**src/rtl/dec_n_seq.sv**
```systemverilog
// Registered SEL_W-to-2^SEL_W one-hot decoder with a valid/ready input handshake.
// Output modes: LATCH (hold the line), PULSE (fixed-length strobe), SCAN (walk all lines).
// Optional feature macro: DEC_CNT_EN adds the CNT_W parameter and the saturating
// dec_count output that counts accepted transfers.
module dec_n_seq #(
  parameter int unsigned SEL_W     = 2,
  parameter int unsigned PULSE_LEN = 4
`ifdef DEC_CNT_EN
  ,
  parameter int unsigned CNT_W     = 16
`endif
) (
  input  logic                  clk,
  input  logic                  rst_n,
  input  logic                  en,
  input  logic [1:0]            mode,
  input  logic                  in_valid,
  output logic                  in_ready,
  input  logic [SEL_W-1:0]      Din,
  output logic [2**SEL_W-1:0]   Dout,
  output logic                  out_valid,
  output logic                  busy
`ifdef DEC_CNT_EN
  ,
  output logic [CNT_W-1:0]      dec_count
`endif
);

  localparam int unsigned OUT_W   = 2**SEL_W;
  localparam int unsigned MAX_LEN = (PULSE_LEN > OUT_W) ? PULSE_LEN : OUT_W;
  localparam int unsigned TMR_W   = (MAX_LEN > 1) ? $clog2(MAX_LEN) : 1;

  // Timer holds the number of cycles remaining after the current one.
  localparam logic [TMR_W-1:0] PULSE_LOAD = TMR_W'(PULSE_LEN - 1);
  localparam logic [TMR_W-1:0] SCAN_LOAD  = TMR_W'(OUT_W - 1);
  localparam logic [OUT_W-1:0] LINE0      = OUT_W'(1);

  typedef enum logic [1:0] {
    StIdle,
    StHold,
    StPulse,
    StScan
  } state_e;

  state_e             r_state;
  state_e             w_state_d;
  logic [OUT_W-1:0]   r_dout;
  logic [OUT_W-1:0]   w_dout_d;
  logic [TMR_W-1:0]   r_tmr;
  logic [TMR_W-1:0]   w_tmr_d;
  logic               w_accept;

  // Handshake: only IDLE/HOLD accept; reset forces not-ready.
  assign in_ready  = rst_n & en & ((r_state == StIdle) | (r_state == StHold));
  assign w_accept  = in_valid & in_ready;
  assign Dout      = r_dout;
  assign out_valid = |r_dout;
  assign busy      = (r_state == StPulse) | (r_state == StScan);

  // State, output line and sequence timer registers.
  always_ff @(posedge clk or negedge rst_n) begin
    if (!rst_n) begin
      r_state <= StIdle;
      r_dout  <= '0;
      r_tmr   <= '0;
    end else begin
      r_state <= w_state_d;
      r_dout  <= w_dout_d;
      r_tmr   <= w_tmr_d;
    end
  end

  // Next-state: disable wins, then accept, then sequence progress.
  always_comb begin
    w_state_d = r_state;
    w_dout_d  = r_dout;
    w_tmr_d   = r_tmr;
    if (!en) begin
      w_state_d = StIdle;
      w_dout_d  = '0;
      w_tmr_d   = '0;
    end else if (w_accept) begin
      w_dout_d = LINE0 << Din;
      unique case (mode)
        2'b01: begin
          w_state_d = StPulse;
          w_tmr_d   = PULSE_LOAD;
        end
        2'b10: begin
          w_state_d = StScan;
          w_tmr_d   = SCAN_LOAD;
        end
        default: begin
          w_state_d = StHold;
          w_tmr_d   = '0;
        end
      endcase
    end else begin
      unique case (r_state)
        StPulse: begin
          if (r_tmr == '0) begin
            w_state_d = StIdle;
            w_dout_d  = '0;
          end else begin
            w_tmr_d = r_tmr - 1'b1;
          end
        end
        StScan: begin
          if (r_tmr == '0) begin
            w_state_d = StIdle;
            w_dout_d  = '0;
          end else begin
            w_dout_d = {r_dout[OUT_W-2:0], r_dout[OUT_W-1]};
            w_tmr_d  = r_tmr - 1'b1;
          end
        end
        default: begin
          w_state_d = r_state;
        end
      endcase
    end
  end

`ifdef DEC_CNT_EN
  logic [CNT_W-1:0] r_count;

  // Saturating count of accepted transfers; cleared only by reset.
  always_ff @(posedge clk or negedge rst_n) begin
    if (!rst_n) begin
      r_count <= '0;
    end else if (w_accept && (r_count != '1)) begin
      r_count <= r_count + 1'b1;
    end
  end

  assign dec_count = r_count;
`endif

endmodule

```
**config.mk**
```make
export PLATFORM = asap7
export DESIGN_NAME = dec_n_seq
export DESIGN_NICKNAME = d
export VERILOG_FILES = /design/src/rtl/dec_n_seq.sv
export SDC_FILE = /design/constraint.sdc
export NUM_CORES = 1
export LEC_CHECK = 0
export BUFFER_PORTS_ARGS = -buffer_cell BUFx3_ASAP7_75t_R
export CAP_MARGIN = 5
export CORE_MARGIN = 1.2
export CORE_UTILIZATION = 40
export CORNER = BC
export DETAILED_ROUTE_END_ITERATION = 6
export PLACE_DENSITY = 0.74
export SYNTH_ARGS = -nofsm -noshare
export SYNTH_HDL_FRONTEND = slang
export SYNTH_SLANG_ARGS = --single-unit
```
**constraint.sdc**
```tcl
# times in ps, capacitances in fF
create_clock -name clk -period 200 [get_ports clk]
set_input_delay 10 -clock clk [delete_from_list [all_inputs] [get_ports clk]]
set_output_delay 10 -clock clk [all_outputs]
set_load 5 [all_outputs]
```
======== Word level (Yosys, flattened, before mapping) ========
Cells that the tools add are included.
storage, ports and cells
  register bits ........................... 8
  input port bits ......................... 8
  word-level logic and storage cells ...... 43
cells by class
  add/sub/neg operators ................... 1
  equal/unequal tests ..................... 10
  shift operators ......................... 1
  mux-type cells .......................... 15
  bitwise gates (word level) .............. 5
  reduce and logical (&&, ||, !) cells .... 8
operator list
  kind                   number
  $mux W2                9
  $mux W4                4
  $pmux W4 S2            1
  $eq A2 B2 Y1 const B   3
  $reduce_and A2 Y1      3
  $eq A2 B1 Y1 const B   2
  $logic_not A2 Y1       2
  $ne A4 B1 Y1 const B   1
  $ne A4 B3 Y1 const B   1
  $pmux W2 S2            1
  $reduce_or A2 Y1       2
  $reduce_or A4 Y1       1
  $shl A1 B2 Y4 const A  1
  $and A1 B1 Y1          3
  $ne A3 B1 Y1 const B   1
  $ne A3 B2 Y1 const B   1
  $ne A3 B3 Y1 const B   1
  $or A1 B1 Y1           2
  $sub A2 B1 Y2 const B  1

======== Logic depth before layout (Yosys ltp) ========
Gate-level depths: netlist (run 1).
  word-level depth ........................ 6
  gate-level depth with buffers ........... 6

======== Least setup slack after synthesis (run 1) ========
Ideal clock, no wire load.
  path kind ............................... register to register
  from .................................... register r_tmr[0]
  to ...................................... register r_dout[3] (netlist: Dout[3])
  setup time .............................. 15.4 ps
  data arrival time ....................... 134.7 ps
  setup slack ............................. 49.9 ps
  cell stages (with the launch flop) ...... 5
  path buffers ............................ 0
  path through ............................ DFFASRHQNx1 > AND2x2 > OR4x1 > OA22x2 > OAI21x1
between the ends
  longest elaborated chain between the ends .. 5
  elaborated cells on any way between the ends .. 7
  those cells by class .................... 1 x eq/ne; 4 x mux; 2 x reduce/logical
ends and longest elaborated chain
  what                      RTL line  text
  start: declaration        49        logic [TMR_W-1:0] r_tmr;
  start signal: assignment  69        r_tmr <= w_tmr_d;
  $logic_not A2 Y1 *        101, 109
  $mux W4                   109       if (r_tmr == '0) begin
  $pmux W4 S2               99        unique case (r_state)
  $mux W4                   82        end else if (w_accept) begin
  $mux W4                   78        if (!en) begin
  end signal: assignment    68        r_dout <= w_dout_d;
  end: declaration          47        logic [OUT_W-1:0] r_dout;
Mark *: on every way between the ends. The rest lies on a longest branch, timed or not.
A chain may end at the register's enable or synchronous reset.

======== Final worst setup path (run 1) ========
Same ends and word-level chain as after synthesis.

==> results.yml, run 1 <==
power_and_ir_drop:
  p_int_w: 0.0000773
  p_total_w: 0.000121
  cellLeakagePower_nw: 5.12
  power_density_nw_per_um2: 11900
  switching_power_w: 0.0000440
  p_sw_frac: 0.363
  power_frac_clock: 0.332
  sequentialPowerShare: 0.355
  ir_drop_mv: 3.58
  power_frac_comb: 0.313
cells_and_area:
  final_cells: 111
  drive_above_1_share: 0.420
  fin_nets: 91
  diodes: 0
  fill_cells: 99
  area_delta_synth_final_pct: 37.8
yosys:
  ys_ff_latch: 8
  synth_top_area_share: 0.411
  syn_inst: 53
  ys_types: 19
  ys_warn_count: 1
  async_reset_ff_frac: 1.00
  synth_area_leader_cell: "DFFASRHQNx1"
  synthFlopType: "DFFASRHQNx1"
  synth.avg_cell_area_um2: 0.139
  ys_seq_area_frac: 0.411
  synth.area.top_cells: "DFFASRHQNx1, OA22x2, OAI21x1, INVx1, NAND2x1"
  syn_area_um2: 7.38
routing:
  drc: 0
  dr.pass1.iters: 1
  ant_nets: 0
  num_vias: 620
  wl_m3_um: 61
  wl_m4_um: 14
  dr.first_iter.drc_count: 0
  highest_layer: "M5"
  wl_m2_um: 50
  drt_wl_total_um: 136
  vias_per_cell: 5.59
  wl_per_cell_um: 1.23
place:
  gp_congestion: 0.474
  io_buffers: 14
  dp.cells: 103
  post-dp-hpwl_um: 103
  preCtsSetupSlack_ps: 46.0
worst_setup_path:
  critPathMaxFanout: 5
  path_depth: 4
  r2r_end: "Dout[3]"
  rr_worst_depth: 4
  crit_path_start_kind: "register"
  cp-startpoint: "r_tmr[0]"
  r2r_start: "r_tmr[0]"
  critPathKind: "register to register"
  critical-path-top-delay-family: "simple AND/OR/NAND/NOR gates"
  crit_path_top_delay_cell: "DFFASRHQNx1"
  setup.worst_path.end: "Dout[3]"
  endpoint_kind: "register"
  r2r_slack_ps: 43
  slowest_delay_ps: 55
  worstPathRequired_ps: 213
  path_buf_inv: 0
  cp.arrival_ps: 170
  path_cells: "AND2x2, OR4x1, OA22x2, OAI21x1"
floorplan:
  die_h_um: 6.69
  die_w_um: 6.69
  coreArea_um2: 17.1
  pin_count: 15
  dieArea_um2: 44.8
  rows: 15
  start_util: 0.432
run_status:
  status: "finished, final reports clean"
cts:
  htreeDepth: 1
  clock_path_buffers: 2
  cts_resized: 0
  cts_made_buffers: 3
  clkTransAtPathRegs_ps: 11
  cts_tree: "done"
  postCtsSetupBuffers: 0
  clock_sinks: 8
  cts_root_buf: "BUFx2"
  clk-insertion-delay-late_ps: 27
timing:
  setup_ws_ps: 43.4
  drv_slew: 0
  finalSetupViolCount: 0
  fin_tns_setup_ps: 0
  rsz0062_at_grt: "no"
  final-hold-violation-count: 0
  min_period_ps: 157
  fmax_mhz: 6390
  worst_pin_slew_ps: 53.5
  finalClockSkew_ps: 0.987
  relSlewSlack: 0.833
  fin_crit_sh: 0.783
grt:
  gr-total-overflow: 0
  first_global_vias: 578
  track_usage: 0.0441
  grt_pass1_wl_um: 245
  grt_max_degree: 9
worst_hold_path:
  hold_path.class: "input pin to asynchronous set/reset pin"
job:
  drv_cap: 0
==> kinds of logic after synthesis <==
| logic type | synth area share |
|---|---|
| AOI/OAI and AO/OA | 0.281 |
| and+or+nand+nor | 0.176 |
| buffers and inverters | 0.105 |
| DFF | 0.411 |
| xor gates and xnor gates | 0.0217 |
| other | 0.00593 |
==> cell usage in the layout, fill, tap and decap left out <==
cell         synthesis  routed
OR4x1                1       1
BUFx3                0      15
AND3x1               2       2
OA21x2               2       2
AOI211x1             1       1
XOR2x2               1       1
AND4x1               2       2
AO21x1               2       2
NAND2x2              1       1
INVx1               11      11
AND2x2               2       2
BUFx2                0       8
AOI21x1              1       1
DFFASRHQNx1          8       8
OA22x2               4       4
AO32x1               2       2
NOR2x2               1       1
NAND2x1              4       4
OAI21x1              5       5
TIEHIx1              1       8
==> worst min-delay path by stage <==
stage	end	slack (ps)
5_1_grt	r_tmr[1]	6
4_1_cts	r_tmr[1]	5
2_1_floorplan	Dout[0]	-7
6_report	r_tmr[1]	4
3_5_place_dp	r_tmr[0]	15
3_3_place_gp	r_state[1]	15
==> through the flow <==
stage	hold WS, ps	utilization	area, µm²
floorplan	-6.90	-	7.68
global placement	14.8	0.562	9.58
detailed placement	14.7	0.562	9.58
CTS	4.66	0.596	10.2
global route	5.75	0.596	10.2
finish	4.48	0.596	10.2
==> worst register-to-register path, stage by stage (launching register included) <==
cell and delay, ps:
DFFASRHQNx1 55, AND2x2 26, OR4x1 33, OA22x2 23, OAI21x1 6
==> power groups by stage <==
stage               clock (W)  combinational, W  sequential (W)
finish              0.0000403         0.0000380       0.0000431
global route        0.0000433         0.0000401       0.0000434
CTS                 0.0000412         0.0000381       0.0000431
detailed placement          0         0.0000357       0.0000439
global placement            0         0.0000357       0.0000439
floorplan                   0         0.0000246       0.0000435
==> metal layers <==
metal / up-vias / GRT usage
M3: 45 / 0.0784
M7: - / 0
M4: 17 / 0.0233
M5: 0 / 0.0250
M1: 227 / -
M6: 0 / 0
M2: 331 / 0.0927
==> Yosys cell counts (2+ instances only) <==
library cell / count
INVx1: 11
DFFASRHQNx1: 8
OAI21x1: 5
NAND2x1: 4
OA22x2: 4
AND2x2: 2
AND3x1: 2
AND4x1: 2
AO21x1: 2
AO32x1: 2
BUFx6f: 2
OA21x2: 2
==> layout make-up <==
cell class,count,area (µm²),area share
clock buffer,3,0.219,0.0215
inverter,11,0.481,0.0473
multi-input combinational,31,3.53,0.347
sequential,8,3.03,0.298
tap,30,0.875,0.0861
tie,8,0.350,0.0344
timing repair buffer,20,1.68,0.165
==> flip-flops by register name, summed over array words and instances (netlist names) <==
signal and count:
Dout 4, r_state 2, r_tmr 2
==> what timing repair did <==
| action | in CTS | in global routing |
|---|---|---|
| setup endpoints to repair | 0 | 0 |
| hold buffers | 5 | 0 |
| endpoints found under the hold margin | 12 | 0 |
Note: power is estimated with default switching activity, not from simulation.
==> run 2, diff against run 1 <==
- clock period: 200 -> 160 ps (I/O delays scaled with it)
==> run 2 against run 1 <==
Effect of this change:
- critical path depth stayed put
- setup slack worse by 23 ps
- sequential share of layout area is 0.50 points lower
- register-to-register slack worse by 23 ps
- power is 26% higher
- highest routed layer unchanged
- maximum frequency is 12% higher
- count of clock-buffer cells in the layout stayed put
- sequential power is 22% higher
- cell count is 1.8% higher
- flip-flop and latch count stayed put
- utilization is 1.0 points higher
- global-route usage is 0.13 points higher
==> results.yml, run 2 (synthesized netlist as in run 1, its figures left out) <==
routing:
  num_vias: 596
  wl_m2_um: 56
  wl_m4_um: 7
  dr.pass1.iters: 2
  wl_m3_um: 61
  highest_layer: "M5"
  drt_wl_total_um: 136
  ant_nets: 0
  wl_per_cell_um: 1.20
  dr.first_iter.drc_count: 19
  vias_per_cell: 5.27
  drc: 0
cts:
  clock_sinks: 8
  postCtsSetupBuffers: 0
  cts_made_buffers: 3
  cts_tree: "done"
  clock_path_buffers: 2
  clk-insertion-delay-late_ps: 28
  htreeDepth: 1
  cts_root_buf: "BUFx2"
  clkTransAtPathRegs_ps: 12
grt:
  grt_pass1_wl_um: 248
  grt_max_degree: 9
  first_global_vias: 607
  track_usage: 0.0454
  gr-total-overflow: 0
worst_setup_path:
  crit_path_start_kind: "register"
  cp.arrival_ps: 152
  path_buf_inv: 0
  critPathKind: "register to register"
  slowest_delay_ps: 42
  r2r_start: "r_state[1]"
  crit_path_top_delay_cell: "AND4x1"
  worstPathRequired_ps: 173
  rr_worst_depth: 4
  critical-path-top-delay-family: "simple AND/OR/NAND/NOR gates"
  r2r_slack_ps: 21
  path_cells: "AND4x1, NAND2x1, OA22x2, OAI21x1"
  r2r_end: "Dout[1]"
  critPathMaxFanout: 7
  endpoint_kind: "register"
cells_and_area:
  area_delta_synth_final_pct: 40.1
  final_common_cell: "BUFx3"
  multi_input_comb_area_um2: 3.53
  drive_above_1_share: 0.434
  largest_register_ffs: 4
  fin_nets: 93
  final_cell_mix: "BUFx3, INVx1, DFFASRHQNx1, TIEHIx1, BUFx2"
  register_area_um2: 3.03
  diodes: 0
  fill_cells: 97
place:
  post-dp-hpwl_um: 111
  io_buffers: 14
  preCtsSetupSlack_ps: 22.3
  gp_congestion: 0.470
timing:
  min_period_ps: 139
  finalSetupViolCount: 0
  finalClockSkew_ps: 1.63
  fin_crit_sh: 0.870
  drv_slew: 0
  relSlewSlack: 0.843
  rsz0062_at_grt: "no"
  setup_ws_ps: 20.8
  final-hold-violation-count: 0
  fmax_mhz: 7180
  worst_pin_slew_ps: 50.1
  fin_tns_setup_ps: 0
worst_hold_path:
  hold_path.class: "input pin to asynchronous set/reset pin"
job:
  drv_cap: 0
floorplan:
  start_util: 0.432
  coreArea_um2: 17.1
  die_w_um: 6.69
  dieArea_um2: 44.8
  die_h_um: 6.69
  pin_count: 15
  rows: 15
power_and_ir_drop:
  power_density_nw_per_um2: 14800
  ir_drop_mv: 2.78
  cellLeakagePower_nw: 5.39
run_status:
  status: "finished, final reports clean"
-- run 2: worst register-to-register path, delay by kind of cell (launching register included) --
family | cells | stage delay [ps]
and+or+nand+nor | 2 | 55
AOI/OAI and AO/OA | 2 | 27
DFF | 1 | 42
-- run 2: what timing repair did --
action / in CTS / in global routing
endpoints found under the hold margin: 13 / 0
resized for setup: 0 / 0
hold buffers: 5 / 0
-- run 2: worst max-delay path by stage --
stage | start | to | slack (ps) | cells past startpoint
floorplan | r_tmr[0] | Dout[3] | 10 | 4
global placement | r_state[1] | Dout[1] | 24 | 4
detailed placement | r_state[1] | Dout[3] | 22 | 4
CTS | r_state[1] | Dout[1] | 21 | 4
global route | r_state[1] | Dout[1] | 15 | 4
finish | r_state[1] | Dout[1] | 21 | 4
-- run 2: through the flow --
step,area (µm²),util,power (W),instances,hold slack [ps]
after floorplan,7.68,-,0.0000852,60,-8.90
after global placement,9.75,0.572,0.000101,105,12.7
after detailed placement,9.75,0.572,0.000101,105,12.9
after CTS,10.3,0.606,0.000153,113,2.39
after global routing,10.3,0.606,0.000159,113,3.43
final,10.3,0.606,0.000153,113,1.97
-- run 2: cell type report --
| type | instances | share of cell area |
|---|---|---|
| clock buffers | 3 | 0.0212 |
| inverters | 11 | 0.0465 |
| multi-input cells | 31 | 0.341 |
| flip-flops and latches | 8 | 0.293 |
| well taps | 30 | 0.0846 |
| tie cells | 8 | 0.0339 |
| repair buffers | 22 | 0.179 |
-- run 2: per-layer routing --
metal  global-route usage  vias up
M1                      -      231
M2                 0.0984      326
M3                 0.0799       24
M4                 0.0213       15
M5                 0.0259        0
M6                      0        0
M7                      0        -
-- run 2: power by group --
group / switching (W) / internal, W / total [W]
clock network: 0.0000248 / 0.0000251 / 0.0000498
logic: 0.0000271 / 0.0000231 / 0.0000502
registers: 0.00000299 / 0.0000496 / 0.0000526
==> run 3, diff against run 2 <==
- CTS_BUF_LIST: not set -> BUFx2_ASAP7_75t_R BUFx4_ASAP7_75t_R BUFx8_ASAP7_75t_R
- PLACE_DENSITY: 0.74 -> 0.66
==> run 3 against run 2 <==
Effect of this change:
- utilization stayed put
- critical path type unchanged
- critical path depth did not move
- flip-flop and latch count is the same
- largest power group unchanged
- clock power is 2% higher
==> results.yml, run 3 (synthesized netlist as in run 1, its figures left out) <==
cts:
  cts_root_buf: "BUFx2"
  clk-insertion-delay-late_ps: 27
  postCtsSetupBuffers: 0
  cts_tree: "done"
  clkTransAtPathRegs_ps: 12
  htreeDepth: 1
  clock_sinks: 8
  clock_path_buffers: 2
  cts_made_buffers: 3
place:
  gp_congestion: 0.462
  post-dp-hpwl_um: 108
  io_buffers: 14
power_and_ir_drop:
  power_frac_clock: 0.332
  p_total_w: 0.000154
  sequentialPowerShare: 0.342
  cellLeakagePower_nw: 5.39
  ir_drop_mv: 3.77
  switching_power_w: 0.0000557
  p_sw_frac: 0.363
  power_frac_comb: 0.326
  p_int_w: 0.0000979
  power_density_nw_per_um2: 14900
routing:
  drc: 0
  wl_m3_um: 58
  wl_m2_um: 50
  wl_per_cell_um: 1.18
  wl_m4_um: 15
  dr.pass1.iters: 3
  dr.first_iter.drc_count: 29
  ant_nets: 0
  vias_per_cell: 4.95
  drt_wl_total_um: 133
  num_vias: 559
timing:
  fmax_mhz: 7090
  min_period_ps: 141
  fin_tns_setup_ps: 0
  finalClockSkew_ps: 1.17
  fin_crit_sh: 0.881
  finalSetupViolCount: 0
  rsz0062_at_grt: "no"
  worst_pin_slew_ps: 52.1
  final-hold-violation-count: 0
  relSlewSlack: 0.837
  drv_slew: 0
worst_setup_path:
  crit_path_top_delay_cell: "AND4x1"
  slowest_delay_ps: 43
  r2r_start: "r_state[1]"
  path_cells: "AND4x1, NAND2x1, OA22x2, OAI21x1"
  cp.arrival_ps: 154
  worstPathRequired_ps: 173
  crit_path_start_kind: "register"
  r2r_end: "Dout[3]"
  r2r_slack_ps: 19
  critPathMaxFanout: 7
  critPathKind: "register to register"
  endpoint_kind: "register"
  rr_worst_depth: 4
cells_and_area:
  final_cell_mix: "BUFx3, INVx1, DFFASRHQNx1, TIEHIx1, BUFx2"
  multi_input_comb_area_um2: 3.53
  fill_cells: 110
  drive_above_1_share: 0.434
  register_area_um2: 3.03
  fin_nets: 93
  area_delta_synth_final_pct: 40.1
  diodes: 0
  largest_register_ffs: 4
  final_common_cell: "BUFx3"
grt:
  first_global_vias: 547
  grt_pass1_wl_um: 228
  gr-total-overflow: 0
  grt_max_degree: 9
  track_usage: 0.0414
job:
  drv_cap: 0
floorplan:
  dieArea_um2: 44.8
  die_w_um: 6.69
  coreArea_um2: 17.1
  pin_count: 15
  die_h_um: 6.69
  rows: 15
  start_util: 0.432
worst_hold_path:
  hold_path.class: "input pin to asynchronous set/reset pin"
run_status:
  status: "finished, final reports clean"
run 3: cell counts in the layout (fill, tap and decap cells not counted):
Identical to the previous run, type by type.
run 3: repair_timing:
item	in CTS	in global routing
hold endpoints to repair	13	0
resized for setup	0	0
hold buffers	5	0
run 3: critical path, delay by kind of cell (launching register included):
family          cells  cell delay (ps)
compound gates      2               27
simple gates        2               56
flops               1               43
run 3: how the worst max path moves through the flow:
stage	from	slack [ps]	cells after the start	to
finish	r_state[1]	19	4	Dout[3]
global route	r_state[1]	15	4	Dout[2]
CTS	r_state[1]	19	4	Dout[3]
detailed placement	r_state[1]	21	4	Dout[3]
global placement	r_state[1]	21	4	Dout[0]
floorplan	r_tmr[0]	10	4	Dout[3]
run 3: metal layers:
metal | share of wire | up-vias | global-route usage
M7 | 0 | - | 0
M6 | 0 | 0 | 0
M5 | 0.060 | 0 | 0.0190
M4 | 0.11 | 10 | 0.0175
M3 | 0.44 | 37 | 0.0754
M2 | 0.38 | 281 | 0.0925
M1 | - | 231 | -
run 3: power by group through the flow:
stage	Clock [W]	Sequential, W	Combinational [W]
6_report	0.0000510	0.0000526	0.0000500
5_1_grt	0.0000539	0.0000528	0.0000526
4_1_cts	0.0000509	0.0000526	0.0000502
3_5_place_dp	0	0.0000536	0.0000474
3_3_place_gp	0	0.0000536	0.0000476
2_1_floorplan	0	0.0000544	0.0000307
run 3: layout make-up:
type,instances,share of cell area
tap,30,0.0846
inverter,11,0.0465
tie,8,0.0339
timing repair buffer,22,0.179
sequential,8,0.293
clock buffer,3,0.0212
multi-input combinational,31,0.341
run 3: metrics by stage:
stage               hold slack (ps)  cell area, µm²  cells   util  setup WS, ps
finish                         1.67            10.3    113  0.606          19.0
global route                   3.57            10.3    113  0.606          14.5
CTS                            2.53            10.3    113  0.606          18.8
detailed placement             12.7            9.75    105  0.572          21.2
global placement               12.8            9.75    105  0.572          20.8
floorplan                     -8.90            7.68     60      -          9.92
